This run uses the ASAP7 PDK with modified .lib files. The gates' delay, capacitance and power values were changed, so the results differ from those of the original ASAP7. The other PDK files (.lef, .gds, wire RC) are unchanged.

File: src/rtl/prog_loader.sv
// Boot loader: receives a length-prefixed little-endian byte stream, writes words into
// instruction memory, verifies the trailing checksum and then releases the core from reset.
module prog_loader #(
    parameter int unsigned ADDR_W = 10
) (
    input  logic              clk,
    input  logic              reset,
    input  logic              in_valid,
    input  logic [7:0]        in_data,
    output logic              in_ready,
    output logic              imem_we,
    output logic [ADDR_W-1:0] imem_addr,
    output logic [31:0]       imem_wdata,
    output logic              core_reset,
    output logic              done,
    output logic              error
);

    localparam int unsigned CW = ADDR_W + 1;
    localparam logic [31:0] MaxWords = 32'(1) << ADDR_W;

    typedef enum logic [2:0] {
        StHdr,
        StLoad,
        StCsum,
        StRun,
        StErr
    } state_e;

    state_e            state_q, state_d;
    logic [1:0]        byte_cnt_q, byte_cnt_d;
    logic [31:0]       shift_q, shift_d;
    logic [CW-1:0]     n_q, n_d;
    logic [CW-1:0]     word_cnt_q, word_cnt_d;
    logic [31:0]       sum_q, sum_d;
    logic              imem_we_q, imem_we_d;
    logic [ADDR_W-1:0] imem_addr_q, imem_addr_d;
    logic [31:0]       imem_wdata_q, imem_wdata_d;

    logic        accept;
    logic        last_byte;
    logic [31:0] word;

    always_comb begin
        in_ready = 1'b0;
        if (!reset) begin
            in_ready = (state_q == StHdr) || (state_q == StLoad) || (state_q == StCsum);
        end
    end

    assign accept    = in_valid & in_ready;
    assign last_byte = (byte_cnt_q == 2'd3);
    // First byte of a word ends up in bits [7:0] after four right shifts.
    assign word      = {in_data, shift_q[31:8]};

    always_comb begin
        state_d      = state_q;
        byte_cnt_d   = byte_cnt_q;
        shift_d      = shift_q;
        n_d          = n_q;
        word_cnt_d   = word_cnt_q;
        sum_d        = sum_q;
        imem_we_d    = 1'b0;
        imem_addr_d  = imem_addr_q;
        imem_wdata_d = imem_wdata_q;

        if (accept) begin
            shift_d    = word;
            byte_cnt_d = byte_cnt_q + 2'd1;
        end

        unique case (state_q)
            StHdr: begin
                if (accept && last_byte) begin
                    if ((word == 32'd0) || (word > MaxWords)) begin
                        state_d = StErr;
                    end else begin
                        n_d        = word[CW-1:0];
                        word_cnt_d = '0;
                        sum_d      = '0;
                        state_d    = StLoad;
                    end
                end
            end
            StLoad: begin
                if (accept && last_byte) begin
                    imem_we_d    = 1'b1;
                    imem_addr_d  = word_cnt_q[ADDR_W-1:0];
                    imem_wdata_d = word;
                    sum_d        = sum_q + word;
                    word_cnt_d   = word_cnt_q + CW'(1);
                    if (word_cnt_q == n_q - CW'(1)) begin
                        state_d = StCsum;
                    end
                end
            end
            StCsum: begin
                if (accept && last_byte) begin
                    state_d = (word == sum_q) ? StRun : StErr;
                end
            end
            default: ;
        endcase
    end

    always_ff @(posedge clk or posedge reset) begin
        if (reset) begin
            state_q      <= StHdr;
            byte_cnt_q   <= '0;
            shift_q      <= '0;
            n_q          <= '0;
            word_cnt_q   <= '0;
            sum_q        <= '0;
            imem_we_q    <= 1'b0;
            imem_addr_q  <= '0;
            imem_wdata_q <= '0;
        end else begin
            state_q      <= state_d;
            byte_cnt_q   <= byte_cnt_d;
            shift_q      <= shift_d;
            n_q          <= n_d;
            word_cnt_q   <= word_cnt_d;
            sum_q        <= sum_d;
            imem_we_q    <= imem_we_d;
            imem_addr_q  <= imem_addr_d;
            imem_wdata_q <= imem_wdata_d;
        end
    end

    assign imem_we    = imem_we_q;
    assign imem_addr  = imem_addr_q;
    assign imem_wdata = imem_wdata_q;
    assign core_reset = (state_q != StRun);
    assign done       = (state_q == StRun);
    assign error      = (state_q == StErr);

endmodule

File: config.mk
export PLATFORM = asap7
export DESIGN_NAME = prog_loader
export DESIGN_NICKNAME = d
export VERILOG_FILES = /design/src/rtl/prog_loader.sv
export SDC_FILE = /design/constraint.sdc
export NUM_CORES = 1
export LEC_CHECK = 0
export BUFFER_PORTS_ARGS = -buffer_cell BUFx2_ASAP7_75t_R
export CORE_UTILIZATION = 55
export CORNER = WC
export DETAILED_ROUTE_END_ITERATION = 8
export PLACE_DENSITY = 0.75
export SYNTH_ARGS = -nofsm -noshare
export SYNTH_HDL_FRONTEND = slang
export SYNTH_SLANG_ARGS = --single-unit
export WC_NLDM_LIB_FILES = /design/modified/asap7sc7p5t_AO_RVT_SS_nldm_211120.lib /design/modified/asap7sc7p5t_INVBUF_RVT_SS_nldm_220122.lib /design/modified/asap7sc7p5t_OA_RVT_SS_nldm_211120.lib /design/modified/asap7sc7p5t_SIMPLE_RVT_SS_nldm_211120.lib /design/modified/asap7sc7p5t_SEQ_RVT_SS_nldm_220123.lib
File: constraint.sdc
# times in ps, capacitances in fF
create_clock -name clk -period 3790 [get_ports clk]
set_clock_uncertainty 5 [all_clocks]
set_input_delay 189.5 -clock clk [delete_from_list [all_inputs] [get_ports clk]]
set_output_delay 189.5 -clock clk [all_outputs]
set_load 1 [all_outputs]
File: asap7_excerpts/config.mk
# From asap7/config.mk (excerpt)
# A value set with ?= is a default, which the design's own settings replace.
export DONT_USE_CELLS          = *x1p*_ASAP7* *xp*_ASAP7*
export DONT_USE_CELLS          += SDF* ICG*
export PLACE_DENSITY ?= 0.60
export MIN_ROUTING_LAYER       ?= M2
export MIN_CLK_ROUTING_LAYER   ?= M4
export MAX_ROUTING_LAYER       ?= M7
File: asap7_excerpts/tech.lef
# From asap7/lef/asap7_tech_1x_201209.lef (excerpt)
LAYER M1
  TYPE ROUTING ;
  DIRECTION VERTICAL ;
  PITCH 0.036 ;
  WIDTH 0.018 ;
END M1
LAYER M2
  TYPE ROUTING ;
  DIRECTION HORIZONTAL ;
  WIDTH 0.018 ;
  PITCH 0.045 0.036 ;
END M2
LAYER M3
  TYPE ROUTING ;
  DIRECTION VERTICAL ;
  PITCH 0.036 ;
  WIDTH 0.018 ;
END M3
LAYER M4
  TYPE ROUTING ;
  DIRECTION HORIZONTAL ;
  PITCH 0.048 ;
  WIDTH 0.024 ;
END M4
LAYER M5
  TYPE ROUTING ;
  DIRECTION VERTICAL ;
  PITCH 0.048 ;
  WIDTH 0.024 ;
END M5
LAYER M6
  TYPE ROUTING ;
  DIRECTION HORIZONTAL ;
  PITCH 0.064 ;
  WIDTH 0.032 ;
END M6
LAYER M7
  TYPE ROUTING ;
  DIRECTION VERTICAL ;
  PITCH 0.064 ;
  WIDTH 0.032 ;
  TYPE ROUTING ;
  DIRECTION VERTICAL ;
END M7
# From asap7/lef/asap7sc7p5t_28_R_1x_220121a.lef (excerpt)
SITE asap7sc7p5t
  CLASS CORE ;
  SIZE 0.054 BY 0.270 ;
END asap7sc7p5t
File: asap7_excerpts/setRC.tcl
# From asap7/setRC.tcl (excerpt)
# kohm/um and fF/um, for estimates until the routed wires are extracted.
set_layer_rc -layer M2 -resistance 4.62311E-02 -capacitance 1.84542E-01
set_layer_rc -layer M3 -resistance 3.63251E-02 -capacitance 1.53955E-01
set_layer_rc -layer M4 -resistance 2.03083E-02 -capacitance 1.89434E-01
set_layer_rc -layer M5 -resistance 1.93005E-02 -capacitance 1.71593E-01
set_layer_rc -layer M6 -resistance 1.18619E-02 -capacitance 1.76146E-01
set_layer_rc -layer M7 -resistance 1.25311E-02 -capacitance 1.47030E-01
set_wire_rc -signal -resistance 3.23151E-02 -capacitance 1.73323E-01
set_wire_rc -clock -resistance 5.13971E-02 -capacitance 1.44549E-01
File: asap7_excerpts/modified/cells.lib
/* Modified .lib (not the original ASAP7 values) */
/* Excerpt of the modified library that the flow read. It holds, for a selection of cell families,
   the type with the most total area after synthesis of run 1. Some cells of the worst setup path
   after synthesis of run 1 are included. Some of that path's arcs have their delay table, with only
   the index points near the path's slews and loads. Where several tables fit an arc's edges, the
   slowest sets its delay; tables that set no delay on this path are left out. The other tables are
   samples, cut to their first index points. All files have the units and conditions of the first.
   Other cells, attributes and tables are omitted. */
/* /design/modified/asap7sc7p5t_AO_RVT_SS_nldm_211120.lib (modified) */
library (asap7sc7p5t_AO_RVT_SS_nldm_211120) {
  delay_model : table_lookup;
  capacitive_load_unit (1,ff);
  leakage_power_unit : "1pW";
  time_unit : "1ps";
  voltage_unit : "1V";
  nom_voltage : 0.63;
  lu_table_template (delay_template_7x7_x1) {
    variable_1 : input_net_transition;
    variable_2 : total_output_net_capacitance;
  }
  cell (AO21x1_ASAP7_75t_R) {
    area : 0.08748;
    leakage_power () {
      value : 2712.47;
    }
    pin (Y) {
      direction : output;
      function : "(A1 * A2) + (B)";
      max_capacitance : 46.08;
      timing () {
        related_pin : "A1";
        timing_sense : positive_unate;
        timing_type : combinational;
        cell_rise (delay_template_7x7_x1) {
          index_1 ("5, 10");
          index_2 ("0.72, 1.44, 2.88");
          values ( \
            "30.9083, 37.4854, 49.6029", \
            "32.49, 39.071, 51.1867" \
          );
        }
      }
    }
    pin (A1) {
      direction : input;
      capacitance : 0.627697;
      rise_capacitance : 0.627697;
      fall_capacitance : 0.618613;
    }
    pin (A2) {
      direction : input;
      capacitance : 0.644467;
      rise_capacitance : 0.644177;
      fall_capacitance : 0.644467;
    }
    pin (B) {
      direction : input;
      capacitance : 0.645552;
      rise_capacitance : 0.640916;
      fall_capacitance : 0.645552;
    }
  }
}
/* /design/modified/asap7sc7p5t_INVBUF_RVT_SS_nldm_220122.lib (modified) */
library (asap7sc7p5t_INVBUF_RVT_SS_nldm_211120) {
  lu_table_template (delay_template_7x7_x1) {
    variable_1 : input_net_transition;
    variable_2 : total_output_net_capacitance;
  }
  cell (BUFx2_ASAP7_75t_R) {
    area : 0.0729;
    leakage_power () {
      value : 3356.9;
    }
    pin (Y) {
      direction : output;
      function : "A";
      max_capacitance : 92.16;
      timing () {
        related_pin : "A";
        timing_sense : positive_unate;
        timing_type : combinational;
        cell_rise (delay_template_7x7_x1) {
          index_1 ("80, 160, 320");
          index_2 ("1.44, 2.88");
          values ( \
            "52.0518, 58.0935", \
            "67.6332, 74.0445", \
            "88.6221, 95.8703" \
          );
        }
      }
    }
    pin (A) {
      direction : input;
      capacitance : 0.643255;
      rise_capacitance : 0.643255;
      fall_capacitance : 0.643096;
    }
  }
  cell (INVx1_ASAP7_75t_R) {
    area : 0.04374;
    leakage_power () {
      value : 1138.52;
    }
    pin (Y) {
      direction : output;
      function : "!A";
      max_capacitance : 46.08;
      timing () {
        related_pin : "A";
        timing_sense : negative_unate;
        timing_type : combinational;
        cell_rise (delay_template_7x7_x1) {
          index_1 ("5, 10");
          index_2 ("23.04, 46.08");
          values ( \
            "230.594, 452.724", \
            "233.251, 455.413" \
          );
        }
      }
    }
    pin (A) {
      direction : input;
      capacitance : 0.509314;
      rise_capacitance : 0.509314;
      fall_capacitance : 0.508739;
    }
  }
}
/* /design/modified/asap7sc7p5t_OA_RVT_SS_nldm_211120.lib (modified) */
library (asap7sc7p5t_OA_RVT_SS_nldm_211120) {
  lu_table_template (delay_template_7x7_x1) {
    variable_1 : input_net_transition;
    variable_2 : total_output_net_capacitance;
  }
  power_lut_template (power_template_7x7_x1) {
    variable_1 : input_transition_time;
    variable_2 : total_output_net_capacitance;
  }
  cell (OA211x2_ASAP7_75t_R) {
    area : 0.11664;
    pin (Y) {
      direction : output;
      function : "(A1 * B * C) + (A2 * B * C)";
      max_capacitance : 92.16;
      timing () {
        related_pin : "B";
        timing_sense : positive_unate;
        timing_type : combinational;
        when : "(A1 * !A2 * C)";
        cell_rise (delay_template_7x7_x1) {
          index_1 ("160, 320");
          index_2 ("1.44, 2.88");
          values ( \
            "86.8887, 95.438", \
            "106.354, 115.739" \
          );
        }
      }
    }
    pin (A1) {
      direction : input;
      capacitance : 0.438942;
      rise_capacitance : 0.436552;
      fall_capacitance : 0.438942;
    }
    pin (A2) {
      direction : input;
      capacitance : 0.466961;
      rise_capacitance : 0.466961;
      fall_capacitance : 0.466524;
    }
    pin (B) {
      direction : input;
      capacitance : 0.353994;
      rise_capacitance : 0.353994;
      fall_capacitance : 0.349137;
    }
    pin (C) {
      direction : input;
      capacitance : 0.363901;
      rise_capacitance : 0.363901;
      fall_capacitance : 0.357221;
    }
  }
  cell (OA21x2_ASAP7_75t_R) {
    area : 0.10206;
    leakage_power () {
      value : 2870.03;
    }
    pin (Y) {
      direction : output;
      function : "(A1 * B) + (A2 * B)";
      max_capacitance : 92.16;
      internal_power () {
        related_pin : "B";
        when : "(!A1 * A2)";
        rise_power (power_template_7x7_x1) {
          index_1 ("5, 10, 20");
          index_2 ("1.44, 2.88");
          values ( \
            "0.181703, 0.189685", \
            "0.179161, 0.186862", \
            "0.174867, 0.181841" \
          );
        }
      }
    }
    pin (A1) {
      direction : input;
      capacitance : 0.497615;
      rise_capacitance : 0.493081;
      fall_capacitance : 0.497615;
    }
    pin (A2) {
      direction : input;
      capacitance : 0.526636;
      rise_capacitance : 0.526636;
      fall_capacitance : 0.525881;
    }
    pin (B) {
      direction : input;
      capacitance : 0.51566;
      rise_capacitance : 0.51566;
      fall_capacitance : 0.509781;
    }
  }
}
/* /design/modified/asap7sc7p5t_SIMPLE_RVT_SS_nldm_211120.lib (modified) */
library (asap7sc7p5t_SIMPLE_RVT_SS_nldm_211120) {
  lu_table_template (delay_template_7x7_x1) {
    variable_1 : input_net_transition;
    variable_2 : total_output_net_capacitance;
  }
  power_lut_template (power_template_7x7_x1) {
    variable_1 : input_transition_time;
    variable_2 : total_output_net_capacitance;
  }
  cell (AND2x2_ASAP7_75t_R) {
    area : 0.08748;
    leakage_power () {
      value : 2258.46;
    }
    pin (Y) {
      direction : output;
      function : "(A * B)";
      max_capacitance : 92.16;
      timing () {
        related_pin : "A";
        timing_sense : positive_unate;
        timing_type : combinational;
        cell_rise (delay_template_7x7_x1) {
          index_1 ("5, 10, 20");
          index_2 ("1.44, 2.88");
          values ( \
            "35.9811, 43.1957", \
            "37.7943, 45.0054", \
            "41.1253, 48.3138" \
          );
        }
      }
    }
    pin (A) {
      direction : input;
      capacitance : 0.407221;
      rise_capacitance : 0.407221;
      fall_capacitance : 0.39781;
    }
    pin (B) {
      direction : input;
      capacitance : 0.446253;
      rise_capacitance : 0.445798;
      fall_capacitance : 0.446253;
    }
  }
  cell (MAJx2_ASAP7_75t_R) {
    area : 0.13122;
    leakage_power () {
      value : 3955.26;
    }
    pin (Y) {
      direction : output;
      function : "(A * B) + (A * C) + (B * C)";
      max_capacitance : 92.16;
      timing () {
        related_pin : "A";
        timing_sense : positive_unate;
        timing_type : combinational;
        cell_rise (delay_template_7x7_x1) {
          index_1 ("5, 10");
          index_2 ("1.44, 2.88, 5.76");
          values ( \
            "39.6375, 46.9994, 59.748", \
            "41.5442, 48.8856, 61.6497" \
          );
        }
      }
    }
    pin (A) {
      direction : input;
      capacitance : 0.544762;
      rise_capacitance : 0.544482;
      fall_capacitance : 0.544762;
    }
    pin (B) {
      direction : input;
      capacitance : 1.02531;
      rise_capacitance : 1.01707;
      fall_capacitance : 1.02531;
    }
    pin (C) {
      direction : input;
      capacitance : 0.864969;
      rise_capacitance : 0.864969;
      fall_capacitance : 0.863296;
    }
  }
  cell (NAND2x1_ASAP7_75t_R) {
    area : 0.08748;
    leakage_power () {
      value : 1550.25;
    }
    pin (Y) {
      direction : output;
      function : "(!A) + (!B)";
      max_capacitance : 46.08;
      timing () {
        related_pin : "A";
        timing_sense : negative_unate;
        timing_type : combinational;
        cell_rise (delay_template_7x7_x1) {
          index_1 ("5, 10, 20");
          index_2 ("0.72, 1.44, 2.88");
          values ( \
            "15.7, 20.6783, 30.4251", \
            "17.4246, 22.4456, 32.2328", \
            "21.1351, 26.1256, 35.9132" \
          );
        }
      }
      internal_power () {
        related_pin : "B";
        rise_power (power_template_7x7_x1) {
          index_1 ("5, 10");
          index_2 ("0.72, 1.44");
          values ( \
            "0.229154, 0.236322", \
            "0.219743, 0.228718" \
          );
        }
      }
    }
    pin (A) {
      direction : input;
      capacitance : 1.12838;
      rise_capacitance : 1.12838;
      fall_capacitance : 1.08875;
    }
    pin (B) {
      direction : input;
      capacitance : 1.12782;
      rise_capacitance : 1.12771;
      fall_capacitance : 1.12782;
    }
  }
  cell (NOR2x1_ASAP7_75t_R) {
    area : 0.08748;
    leakage_power () {
      value : 2069.37;
    }
    pin (Y) {
      direction : output;
      function : "(!A * !B)";
      max_capacitance : 46.08;
      timing () {
        related_pin : "A";
        timing_sense : negative_unate;
        timing_type : combinational;
        cell_rise (delay_template_7x7_x1) {
          index_1 ("5, 10, 20");
          index_2 ("0.72, 1.44, 2.88");
          values ( \
            "11.2952, 15.0618, 22.5127", \
            "12.6172, 16.4117, 23.8933", \
            "14.9058, 18.7287, 26.2557" \
          );
        }
      }
    }
    pin (A) {
      direction : input;
      capacitance : 0.959009;
      rise_capacitance : 0.931354;
      fall_capacitance : 0.959009;
    }
    pin (B) {
      direction : input;
      capacitance : 0.974767;
      rise_capacitance : 0.974767;
      fall_capacitance : 0.97301;
    }
  }
  cell (OR2x2_ASAP7_75t_R) {
    area : 0.08748;
    leakage_power () {
      value : 3112.27;
    }
    pin (Y) {
      direction : output;
      function : "(A) + (B)";
      max_capacitance : 92.16;
      timing () {
        related_pin : "A";
        timing_sense : positive_unate;
        timing_type : combinational;
        cell_rise (delay_template_7x7_x1) {
          index_1 ("5, 10, 20");
          index_2 ("1.44, 2.88");
          values ( \
            "32.6008, 39.2321", \
            "34.9541, 41.5792", \
            "39.4133, 46.0212" \
          );
        }
      }
    }
    pin (A) {
      direction : input;
      capacitance : 0.430461;
      rise_capacitance : 0.422825;
      fall_capacitance : 0.430461;
    }
    pin (B) {
      direction : input;
      capacitance : 0.443007;
      rise_capacitance : 0.443007;
      fall_capacitance : 0.442092;
    }
  }
  cell (TIEHIx1_ASAP7_75t_R) {
    area : 0.04374;
    leakage_power () {
      value : 1.01567;
    }
    pin (H) {
      direction : output;
      function : "1";
    }
  }
  cell (XNOR2x2_ASAP7_75t_R) {
    area : 0.16038;
    leakage_power () {
      value : 4329.55;
    }
    pin (Y) {
      direction : output;
      function : "(A * B) + (!A * !B)";
      max_capacitance : 92.16;
      timing () {
        related_pin : "A";
        timing_sense : positive_unate;
        timing_type : combinational;
        when : "B";
        cell_rise (delay_template_7x7_x1) {
          index_1 ("5, 10");
          index_2 ("1.44, 2.88, 5.76");
          values ( \
            "36.7375, 43.5174, 55.232", \
            "38.2622, 45.0445, 56.7601" \
          );
        }
      }
    }
    pin (A) {
      direction : input;
      capacitance : 0.902191;
      rise_capacitance : 0.901377;
      fall_capacitance : 0.902191;
    }
    pin (B) {
      direction : input;
      capacitance : 0.858791;
      rise_capacitance : 0.858791;
      fall_capacitance : 0.773648;
    }
  }
}
/* /design/modified/asap7sc7p5t_SEQ_RVT_SS_nldm_220123.lib (modified) */
library (asap7sc7p5t_SEQ_RVT_SS_nldm_220123) {
  lu_table_template (delay_template_7x7) {
    variable_1 : input_net_transition;
    variable_2 : total_output_net_capacitance;
  }
  power_lut_template (passive_power_template_7x1) {
    variable_1 : input_transition_time;
  }
  cell (DFFASRHQNx1_ASAP7_75t_R) {
    area : 0.37908;
    leakage_power () {
      value : 6887.55;
    }
    pin (QN) {
      direction : output;
      function : "IQN";
      max_capacitance : 46.08;
      timing () {
        related_pin : "CLK";
        timing_sense : non_unate;
        timing_type : rising_edge;
        cell_rise (delay_template_7x7) {
          index_1 ("5, 10");
          index_2 ("0.72, 1.44");
          values ( \
            "75.4111, 83.5419", \
            "77.2531, 85.3986" \
          );
        }
      }
    }
    pin (CLK) {
      direction : input;
      capacitance : 0.425302;
      rise_capacitance : 0.425302;
      fall_capacitance : 0.424728;
      internal_power () {
        when : "(!D * !RESETN * !SETN * !QN)";
        rise_power (passive_power_template_7x1) {
          index_1 ("5, 10");
          values ( \
            "0.171937, 0.170664" \
          );
        }
      }
    }
    pin (D) {
      direction : input;
      capacitance : 0.517255;
      rise_capacitance : 0.517255;
      fall_capacitance : 0.511259;
    }
    pin (RESETN) {
      direction : input;
      capacitance : 0.689944;
      rise_capacitance : 0.689944;
      fall_capacitance : 0.687045;
    }
    pin (SETN) {
      direction : input;
      capacitance : 1.00588;
      rise_capacitance : 1.00588;
      fall_capacitance : 1.00538;
    }
    ff (IQN,IQNN) {
      clear : "!SETN";
      clocked_on : "CLK";
      next_state : "!D";
      preset : "!RESETN";
    }
  }
}
The following results are with the modified .lib, not the original.
# --- The excerpt's cells in the synthesized netlist of run 1 ---
synth_cells_by_type:
  columns: ["cell_type", "n", "total_area_um2"]
  rows:
  - ["DFFASRHQNx1", 126, 47.764]
  - ["OA21x2", 90, 9.185]
  - ["NAND2x1", 96, 8.398]
  - ["XNOR2x2", 39, 6.255]
  - ["INVx1", 103, 4.505]
  - ["AND2x2", 50, 4.374]
  - ["AO21x1", 44, 3.849]
  - ["BUFx2", 41, 2.989]
  - ["OR2x2", 29, 2.537]
  - ["MAJx2", 19, 2.493]
  - ["OA211x2", 15, 1.750]
  - ["NOR2x1", 19, 1.662]
  - ["TIEHIx1", 1, 0.044]
  - ["other types (33)", 287, 35.313]
  - ["total", 959, 131.118]

# --- Worst setup path after synthesis of run 1, arc by arc ---
# OpenSTA, ideal clock, no wires.
synth_path_start:
  path_kind: "in2out"
  port_arrival_ps: 189.5
synth_arcs:
  columns: ["cell_type", "arc", "edges", "input_transition_ps", "load_fF", "cell_delay_ps"]
  rows:
  - ["INVx1", "A to Y", "fall to rise", 0.0, 87.29, 847.3]
  - ["OA211x2", "B to Y", "rise to rise", 1863.7, 0.64, 284.5]
  - ["BUFx2", "A to Y", "rise to rise", 101.1, 1.45, 56.2]
synth_capture:
  t_arrival_ps: 1377.5
  required_ps: 3595.5
  path_slack_ps: 2218.0

The following results are with the modified .lib, not the original.
==> results by group, run 1 <==
Clock network
  • CTS max path bufs: 2
  • H-tree Lvls: 4
  • Clock Latency Late Sink: approximately 160 ps
  • Post-cts resize count: 0
  • CTS Sinks: 126
  • Clock transition at path regs: around 27 ps
  • Post-CTS setup buffers: 0
  • Hold buffer count at cts: 0
  • CTS tree: done
  • TritonCTS Buffers: 17
  • Root Buffer: BUFx4

Timing
  • Tmin final: around 1100 ps
  • Worst-margin pin slew: about 270 ps
  • Final hold vios: 0
  • F_max: between 800 and 900 MHz
  • Fin crit share: 29.5%
  • RSZ-0062 raised after global routing: no
  • Setup TNS: 0 ps
  • Max-slew violation count: 0
  • Final setup vio count: 0
  • Relative max-transition margin: 14.8%
  • Hold slack: around 70 ps

Synth
  • Sequential area share after synthesis: between 30% and 40%
  • Syn Area/Cell: 0.137 um^2
  • Synth Flop Type: DFFASRHQNx1
  • Syn Inst Count: ~960
  • Async set or reset register ratio after synthesis: 100%
  • Synth unique cells: 46
  • Top cells by area, synth: DFFASRHQNx1 36%, OA21x2 7.0%, NAND2x1 6.4%
  • Mapped Area: 131 um^2
  • Synthesized flop and latch total: 126
  • Count of yosys warnings during synthesis: 1
  • Leading area contributor after synthesis: DFFASRHQNx1
  • Top-area cell type share of the netlist area: a little over a third

Critical path
  • CP Launch Type: register
  • Crit path max fanout: 68
  • Reg2reg start: state_q[2]
  • CP Data Arrival Time: approximately 1200 ps
  • CP Capture Type: register
  • Worst Setup Path Type: reg -> reg
  • Reg2reg setup slack: approximately 2700 ps
  • Critical path required time: between 3000 and 4000 ps
  • Reg-to-Reg End: imem_wdata[31]
  • R2R depth: 10

Layout
  • Final nets: between 1000 and 1500
  • Cell area after layout: 147 um^2
  • Share of post-route cells with drive strength above 1: between 30% and 40%
  • Final Non-Filler Cells: between 1000 and 1500
  • Antenna diodes: 0
  • Area grow syn2layout: 12.1%

Global route
  • Pin count of the biggest net entering global routing: 69
  • GR Util M2: 28.0%
  • Remaining global-route overflow: 0
  • Global Route M4 Usage: about 2.2%
  • Number of global-route vias before repair: approximately 8400
  • Layer with the highest usage: M2
  • First-pass GRT wire length: roughly 4300 um
  • Overall Global Routing Usage: ~11%
  • M3 Usage GRT: approximately 22%

Place
  • GPL Wtd Cong: 0.618
  • Buffers on Ports: 57
  • Placed standard-cell area: 141 um^2
  • Inst Count DP: approximately 1200
  • DP HPWL: around 2000 um

Drt
  • Routed len/inst: around 2.2 um
  • Initial DRT Pass Iterations: 4
  • Post-Route WL: between 2000 and 3000 um
  • Vias per inst: roughly 7.6
  • Post-route ant nets: 0
  • Vias: between 9000 and 10000
  • Post-route DRC: 0
  • Initial detailed-routing violation count: about 210

Flow run
  • Number of max-cap violations: 0

Run status
  • Status: finished, final reports clean

Floorplanning
  • Initial Util: between 50% and 60%
  • Placement Rows: 56
  • Die Area: about 300 um^2
  • Die X-Extent: 17.4 um
  • Ports: just under 60
  • Core Area: 233 um^2
  • Die height: around 17 um

Power
  • PwrDens: 396 mW/mm^2
  • VDD IR max: 0.224 mV
  • Leak Pwr: between 2 and 3 uW

Min path
  • HP Class: in -> async
## final cells by class
| cell class | count | area (um^2) |
|---|---|---|
| Tie cell | 126 | 5.51 |
| Clock buffer | 18 | 3.48 |
| Sequential cell | 126 | 47.8 |
| Tap cell | 112 | 3.27 |
| Timing Repair Buffer | 66 | 4.94 |
| Clock inverter | 14 | 2.67 |
| Fill cell | 1271 | 85.8 |
| Inverter | 106 | 4.83 |
| Multi-Input combinational cell | 674 | 74.5 |
## synth_stat cells, types with 7 or more instances
master	n
DFFASRHQNx1	126
INVx1	103
NAND2x1	96
OA21x2	90
AND2x2	50
AO21x1	44
BUFx2	41
XNOR2x2	39
AND3x1	38
XOR2x2	36
AOI21x1	31
OAI21x1	30
OR2x2	29
OR3x1	22
AND4x1	21
MAJx2	19
NOR2x1	19
OA211x2	15
OR4x1	15
AO221x1	12
NOR3x1	9
OAI22x1	8
AND5x1	7
BUFx3	7
## per-layer routing
metal	up-vias	wire length, um
M7	-	0
M6	0	0
M5	0	53
M4	55	278
M3	605	1340
M2	5341	1100
M1	3460	-
## placed cells by master (no fill, tap or decap), drive strengths merged, types with 22 or more instances in the layout
| master | instances |
|---|---|
| INV | 114 |
| NAND2 | 96 |
| AOI21 | 31 |
| XOR2 | 36 |
| TIEHI | 126 |
| AO21 | 45 |
| OR3 | 22 |
| OA21 | 90 |
| DFFASRHQN | 126 |
| BUF | 84 |
| OAI21 | 30 |
| XNOR2 | 39 |
| OR2 | 32 |
| AND2 | 50 |
| AND3 | 39 |
## state kept, by name (all words and copies together), names as in the netlist
register / count
byte_cnt_q: 2
imem_addr: 10
imem_wdata: 32
imem_we: 1
n_q: 11
shift_q: 24
state_q: 3
sum_q: 32
word_cnt_q: 11
## worst max-delay path by stage
| stage | startpoint | endpoint | slack, ps | cells past startpoint |
|---|---|---|---|---|
| 5_1_grt | state_q[2] | imem_wdata[17] | 2647 | 10 |
| 2_1_floorplan | reset | in_ready | 2218 | 3 |
| 4_1_cts | state_q[2] | imem_wdata[31] | 2690 | 10 |
| 3_5_place_dp | in_valid | imem_wdata[31] | 2665 | 11 |
| 3_3_place_gp | in_valid | imem_wdata[31] | 2682 | 11 |
| 6_report | state_q[2] | imem_wdata[31] | 2671 | 10 |
## worst max-delay path, stage by stage, from the launching register on
cell	delay [ps]
DFFASRHQNx1	123
INVx1	73
OR4x1	175
NOR3x1	52
NAND2x1	43
OR3x1	65
BUFx5	84
INVx6	130
BUFx5	161
OR2x2	86
OA21x2	43
## cells by family (layout without fill, tap and decap cells)
group                      count (synthesis)  count (layout)  share of synthesized area (%)
adders and majority gates                 20              20                           2.06
buffers and inverters                    158             204                           6.75
DFF                                      126             126                           36.4
xor gates and xnor gates                  75              75                           9.17
AOI/OAI and AO/OA                        256             256                           22.5
other                                      1             126                         0.0334
and+or+nand+nor                          323             323                           23.1
## power breakdown
part | internal [uW] | switching, uW | total (uW)
Sequential | 17.3 | 0.874 | 18.7
Combinational | 3.56 | 4.11 | 9.51
Clock | 14.8 | 15.0 | 30.0
Total | 35.6 | 20.0 | 58.1
## through the flow
| step | setup WS (ps) | total power [uW] | util, % |
|---|---|---|---|
| floorplan | 2218 | 27.6 | - |
| detailed placement | 2665 | 28.5 | 60.5 |
| global route | 2647 | 59.7 | 63.1 |
| global placement | 2682 | 28.5 | 60.5 |
| CTS | 2690 | 58.1 | 63.1 |
| finish | 2671 | 58.1 | 63.1 |
No activity file was read; power rests on OpenSTA's default activity.
==> inputs of run 2 (changes only) <==
--- a/config.mk
+++ b/config.mk
@@ -5,6 +5,7 @@
 export SDC_FILE = /design/constraint.sdc
 export NUM_CORES = 1
 export LEC_CHECK = 0
+export ABC_AREA = 1
 export BUFFER_PORTS_ARGS = -buffer_cell BUFx2_ASAP7_75t_R
 export CORE_UTILIZATION = 55
 export CORNER = WC
==> constraint.sdc (replaced) <==
# times in ps, capacitances in fF
create_clock -name clk -period 1150 [get_ports clk]
set_clock_uncertainty 5 [all_clocks]
set_input_delay 57.5 -clock clk [delete_from_list [all_inputs] [get_ports clk]]
set_output_delay 57.5 -clock clk [all_outputs]
set_load 1 [all_outputs]
The following results are with the modified .lib, not the original.
==> results by group, run 2 <==
Run status
  • Status: finished, final reports clean (unchanged)

Synth
  • Top-area cell type share of the netlist area: 31.4% (was 36.4%)
  • Syn Inst Count: 1270 (was 959)
  • Syn Area/Cell: 0.120 um^2 (was 0.137 um^2)
  • Leading area contributor after synthesis: DFFASRHQNx1 (unchanged)
  • Post-synth top cells: 397 x NOR2x1, 230 x INVx1, 126 x DFFASRHQNx1 (was 126 x DFFASRHQNx1, 103 x INVx1, 96 x NAND2x1)
  • Cell with the most instances after synthesis: NOR2x1 (was DFFASRHQNx1)
  • Mapped Area: 152 um^2 (was 131 um^2)
  • Top cells by area, synth: DFFASRHQNx1 31%, NOR2x1 23%, OAI21x1 7.0% (was DFFASRHQNx1 36%, OA21x2 7.0%, NAND2x1 6.4%)
  • Synthesized flop and latch total: 126 (unchanged)
  • Count of yosys warnings during synthesis: 1 (unchanged)
  • Synth unique cells: 31 (was 46)
  • Synth Flop Type: DFFASRHQNx1 (unchanged)
  • Sequential area share after synthesis: 31.4% (was 36.4%)
  • Async set or reset register ratio after synthesis: 100% (unchanged)

Global route
  • Remaining global-route overflow: 0 (unchanged)
  • Number of global-route vias before repair: 9459 (was 8391)
  • Overall Global Routing Usage: 10.6% (was 11.1%)
  • Pin count of the biggest net entering global routing: 51 (was 69)
  • First-pass GRT wire length: 4680 um (was 4330 um)

Drt
  • Initial DRT Pass Iterations: 4 (unchanged)
  • Vias per inst: 6.48 (was 7.62)
  • Post-route ant nets: 0 (unchanged)
  • Post-route DRC: 0 (unchanged)
  • Initial detailed-routing violation count: 178 (was 209)
  • Post-Route WL: 2940 um (was 2770 um)
  • Vias: 10300 (was 9461)
  • Routed len/inst: 1.84 um (was 2.23 um)

Critical path
  • Worst Setup Path Type: reg -> reg (unchanged)
  • Crit path max fanout: 45 (was 68)
  • Most frequent CP cell: BUFx3 (was BUFx5)
  • Worst-path cell chain: INVx3 -> AND3x1 -> INVx2 -> NOR2x2 -> BUFx3 -> BUFx3 -> AO21x1 (was INVx1 -> OR4x1 -> NOR3x1 -> NAND2x1 -> OR3x1 -> BUFx5 -> INVx6 -> BUFx5 -> OR2x2 -> OA21x2)
  • Slowest stage delay, CP: 151 ps (was 175 ps)
  • Largest delay contributor family on the critical path: buffers and inverters (unchanged)
  • CP Launch Type: register (unchanged)
  • Worst path bufs/invs: 4 (unchanged)
  • CP Capture Type: register (unchanged)
  • Critical path required time: 1263 ps (was 3905 ps)
  • Slowest CP cell: BUFx3 (was OR4x1)
  • CP Data Arrival Time: 1014 ps (was 1234 ps)

Layout
  • Final nets: 1474 (was 1129)
  • Area grow syn2layout: 11.3% (was 12.1%)
  • Most frequent cells in the layout: 397 x NOR2x1, 229 x INVx1, 126 x DFFASRHQNx1, 126 x TIEHIx1, 113 x NAND2x1 (was 126 x DFFASRHQNx1, 126 x TIEHIx1, 103 x INVx1)
  • Share of post-route cells with drive strength above 1: 13.9% (was 35.6%)
  • Commonest non-fill, non-tap cell in the layout: NOR2x1
  • Antenna diodes: 0 (unchanged)
  • Fill cells: 1555 (was 1271)

Timing
  • Tmin final: 902 ps (was 1119 ps)
  • Setup TNS: 0 ps (unchanged)
  • Fin crit share: 78.4% (was 29.5%)
  • Final setup vio count: 0 (unchanged)
  • Worst-margin pin slew: 266 ps (was 273 ps)
  • Final hold vios: 0 (unchanged)
  • Relative max-transition margin: 16.8% (was 14.8%)
  • Hold slack: 4.58 ps (was 70.4 ps)
  • Max-slew violation count: 0 (unchanged)
  • RSZ-0062 raised after global routing: no (unchanged)
  • F_max: 1110 MHz (was 894 MHz)

Min path
  • HP Class: in -> reg (was in -> async)

Clock network
  • TritonCTS Buffers: 17 (unchanged)
  • CTS max path bufs: 2 (unchanged)
  • Clock transition at path regs: 27 ps (about the same)
  • CTS tree: done (unchanged)
  • Post-CTS setup buffers: 0 (unchanged)
  • Root Buffer: BUFx4 (unchanged)
  • CTS Sinks: 126 (unchanged)
  • Clock Latency Late Sink: 154 ps (was 155 ps)
  • H-tree Lvls: 4 (unchanged)

Floorplanning
  • Placement Rows: 61 (was 56)
  • Core Area: 273 um^2 (was 233 um^2)
  • Initial Util: 55.7% (was 56.3%)
  • Ports: 58 (unchanged)
  • Die X-Extent: 18.6 um (was 17.4 um)
  • Die Area: 347 um^2 (was 304 um^2)
  • Die height: 18.6 um (was 17.4 um)

Flow run
  • Number of max-cap violations: 0 (unchanged)

Power
  • PwrDens: 5080 mW/mm^2 (was 396 mW/mm^2)
  • PnR Total Power: 860 uW (was 58.1 uW)
  • VDD IR max: 2.23 mV (was 0.224 mV)
  • Leak Pwr: 2.38 uW (was 2.50 uW)

Place
  • Buffers on Ports: 57 (unchanged)
  • DP HPWL: 2340 um (was 2030 um)
  • GPL Wtd Cong: 0.602 (was 0.618)
[run 2: per-stage QoR]
step | util (%) | setup slack [ps] | cells | cell area, um^2
4_1_cts | 62.0 | 268 | 1597 | 169
5_1_grt | 62.0 | 222 | 1597 | 169
2_1_floorplan | - | 187 | 1395 | 158
3_5_place_dp | 59.4 | 274 | 1548 | 162
6_report | 62.0 | 248 | 1597 | 169
3_3_place_gp | 59.4 | 292 | 1548 | 162
[run 2: what timing repair did]
action | in CTS | in global routing
endpoints found under the hold margin | 60 | 0
endpoints found under the setup margin | 0 | 0
resized for setup | 0 | 0
hold buffers | 17 | 0
[run 2: layout make-up]
class                           instances  area, um^2  share of cell area, %
Clock buffer                           18        3.46                   2.04
Inverter                              238        10.6                   6.29
Multi-Input combinational cell        871        89.8                   53.1
Timing Repair Buffer                   82        6.04                   3.57
Sequential cell                       126        47.8                   28.2
Tap cell                              122        3.56                   2.10
Clock inverter                         14        2.43                   1.44
Tie cell                              126        5.51                   3.26
[run 2: path summary, 6_finish.rpt]
check	cells after the start	slack (ps)	to	from
max	7	248	imem_wdata[20]	state_q[0]
min	4	5	byte_cnt_q[1]	in_valid
max reg2reg	7	248	imem_wdata[20]	state_q[0]
min reg2reg	1	93	sum_q[2]	sum_q[2]
max in group asynchronous	4	848	state_q[1]	reset
min in group asynchronous	3	14	word_cnt_q[0]	reset
[run 2: routing by layer]
layer | vias up | GRT usage (%) | wire, um
M1 | 4118 | - | -
M2 | 5653 | 25.8 | 1150
M3 | 521 | 21.8 | 1470
M4 | 54 | 2.22 | 272
M5 | 0 | 1.77 | 48
M6 | 0 | 0 | 0
M7 | - | 0 | 0
[run 2: worst reg2reg max path, stage delays in order, from the launching register on]
cell         delay, ps
DFFASRHQNx1        109
INVx3               53
AND3x1             148
INVx2              101
NOR2x2              72
BUFx3              112
BUFx3              165
AO21x1             101
[run 2: cells by family after synthesis]
kind of cell	after synthesis	share of synthesized area [%]
compound gates	193	13.9
xor+xnor	61	6.43
fa+ha+maj	1	0.134
buf+inv	272	9.48
flops	126	31.4
other cells	1	0.0288
simple gates	616	38.6
[run 2: report_power, final]
group | leakage [uW] | internal [uW] | total [uW] | switching (uW)
sequential | 0.526 | 131 | 201 | 69.4
combinational | 1.69 | 254 | 562 | 306
clock | 0.164 | 48.2 | 96.8 | 48.5
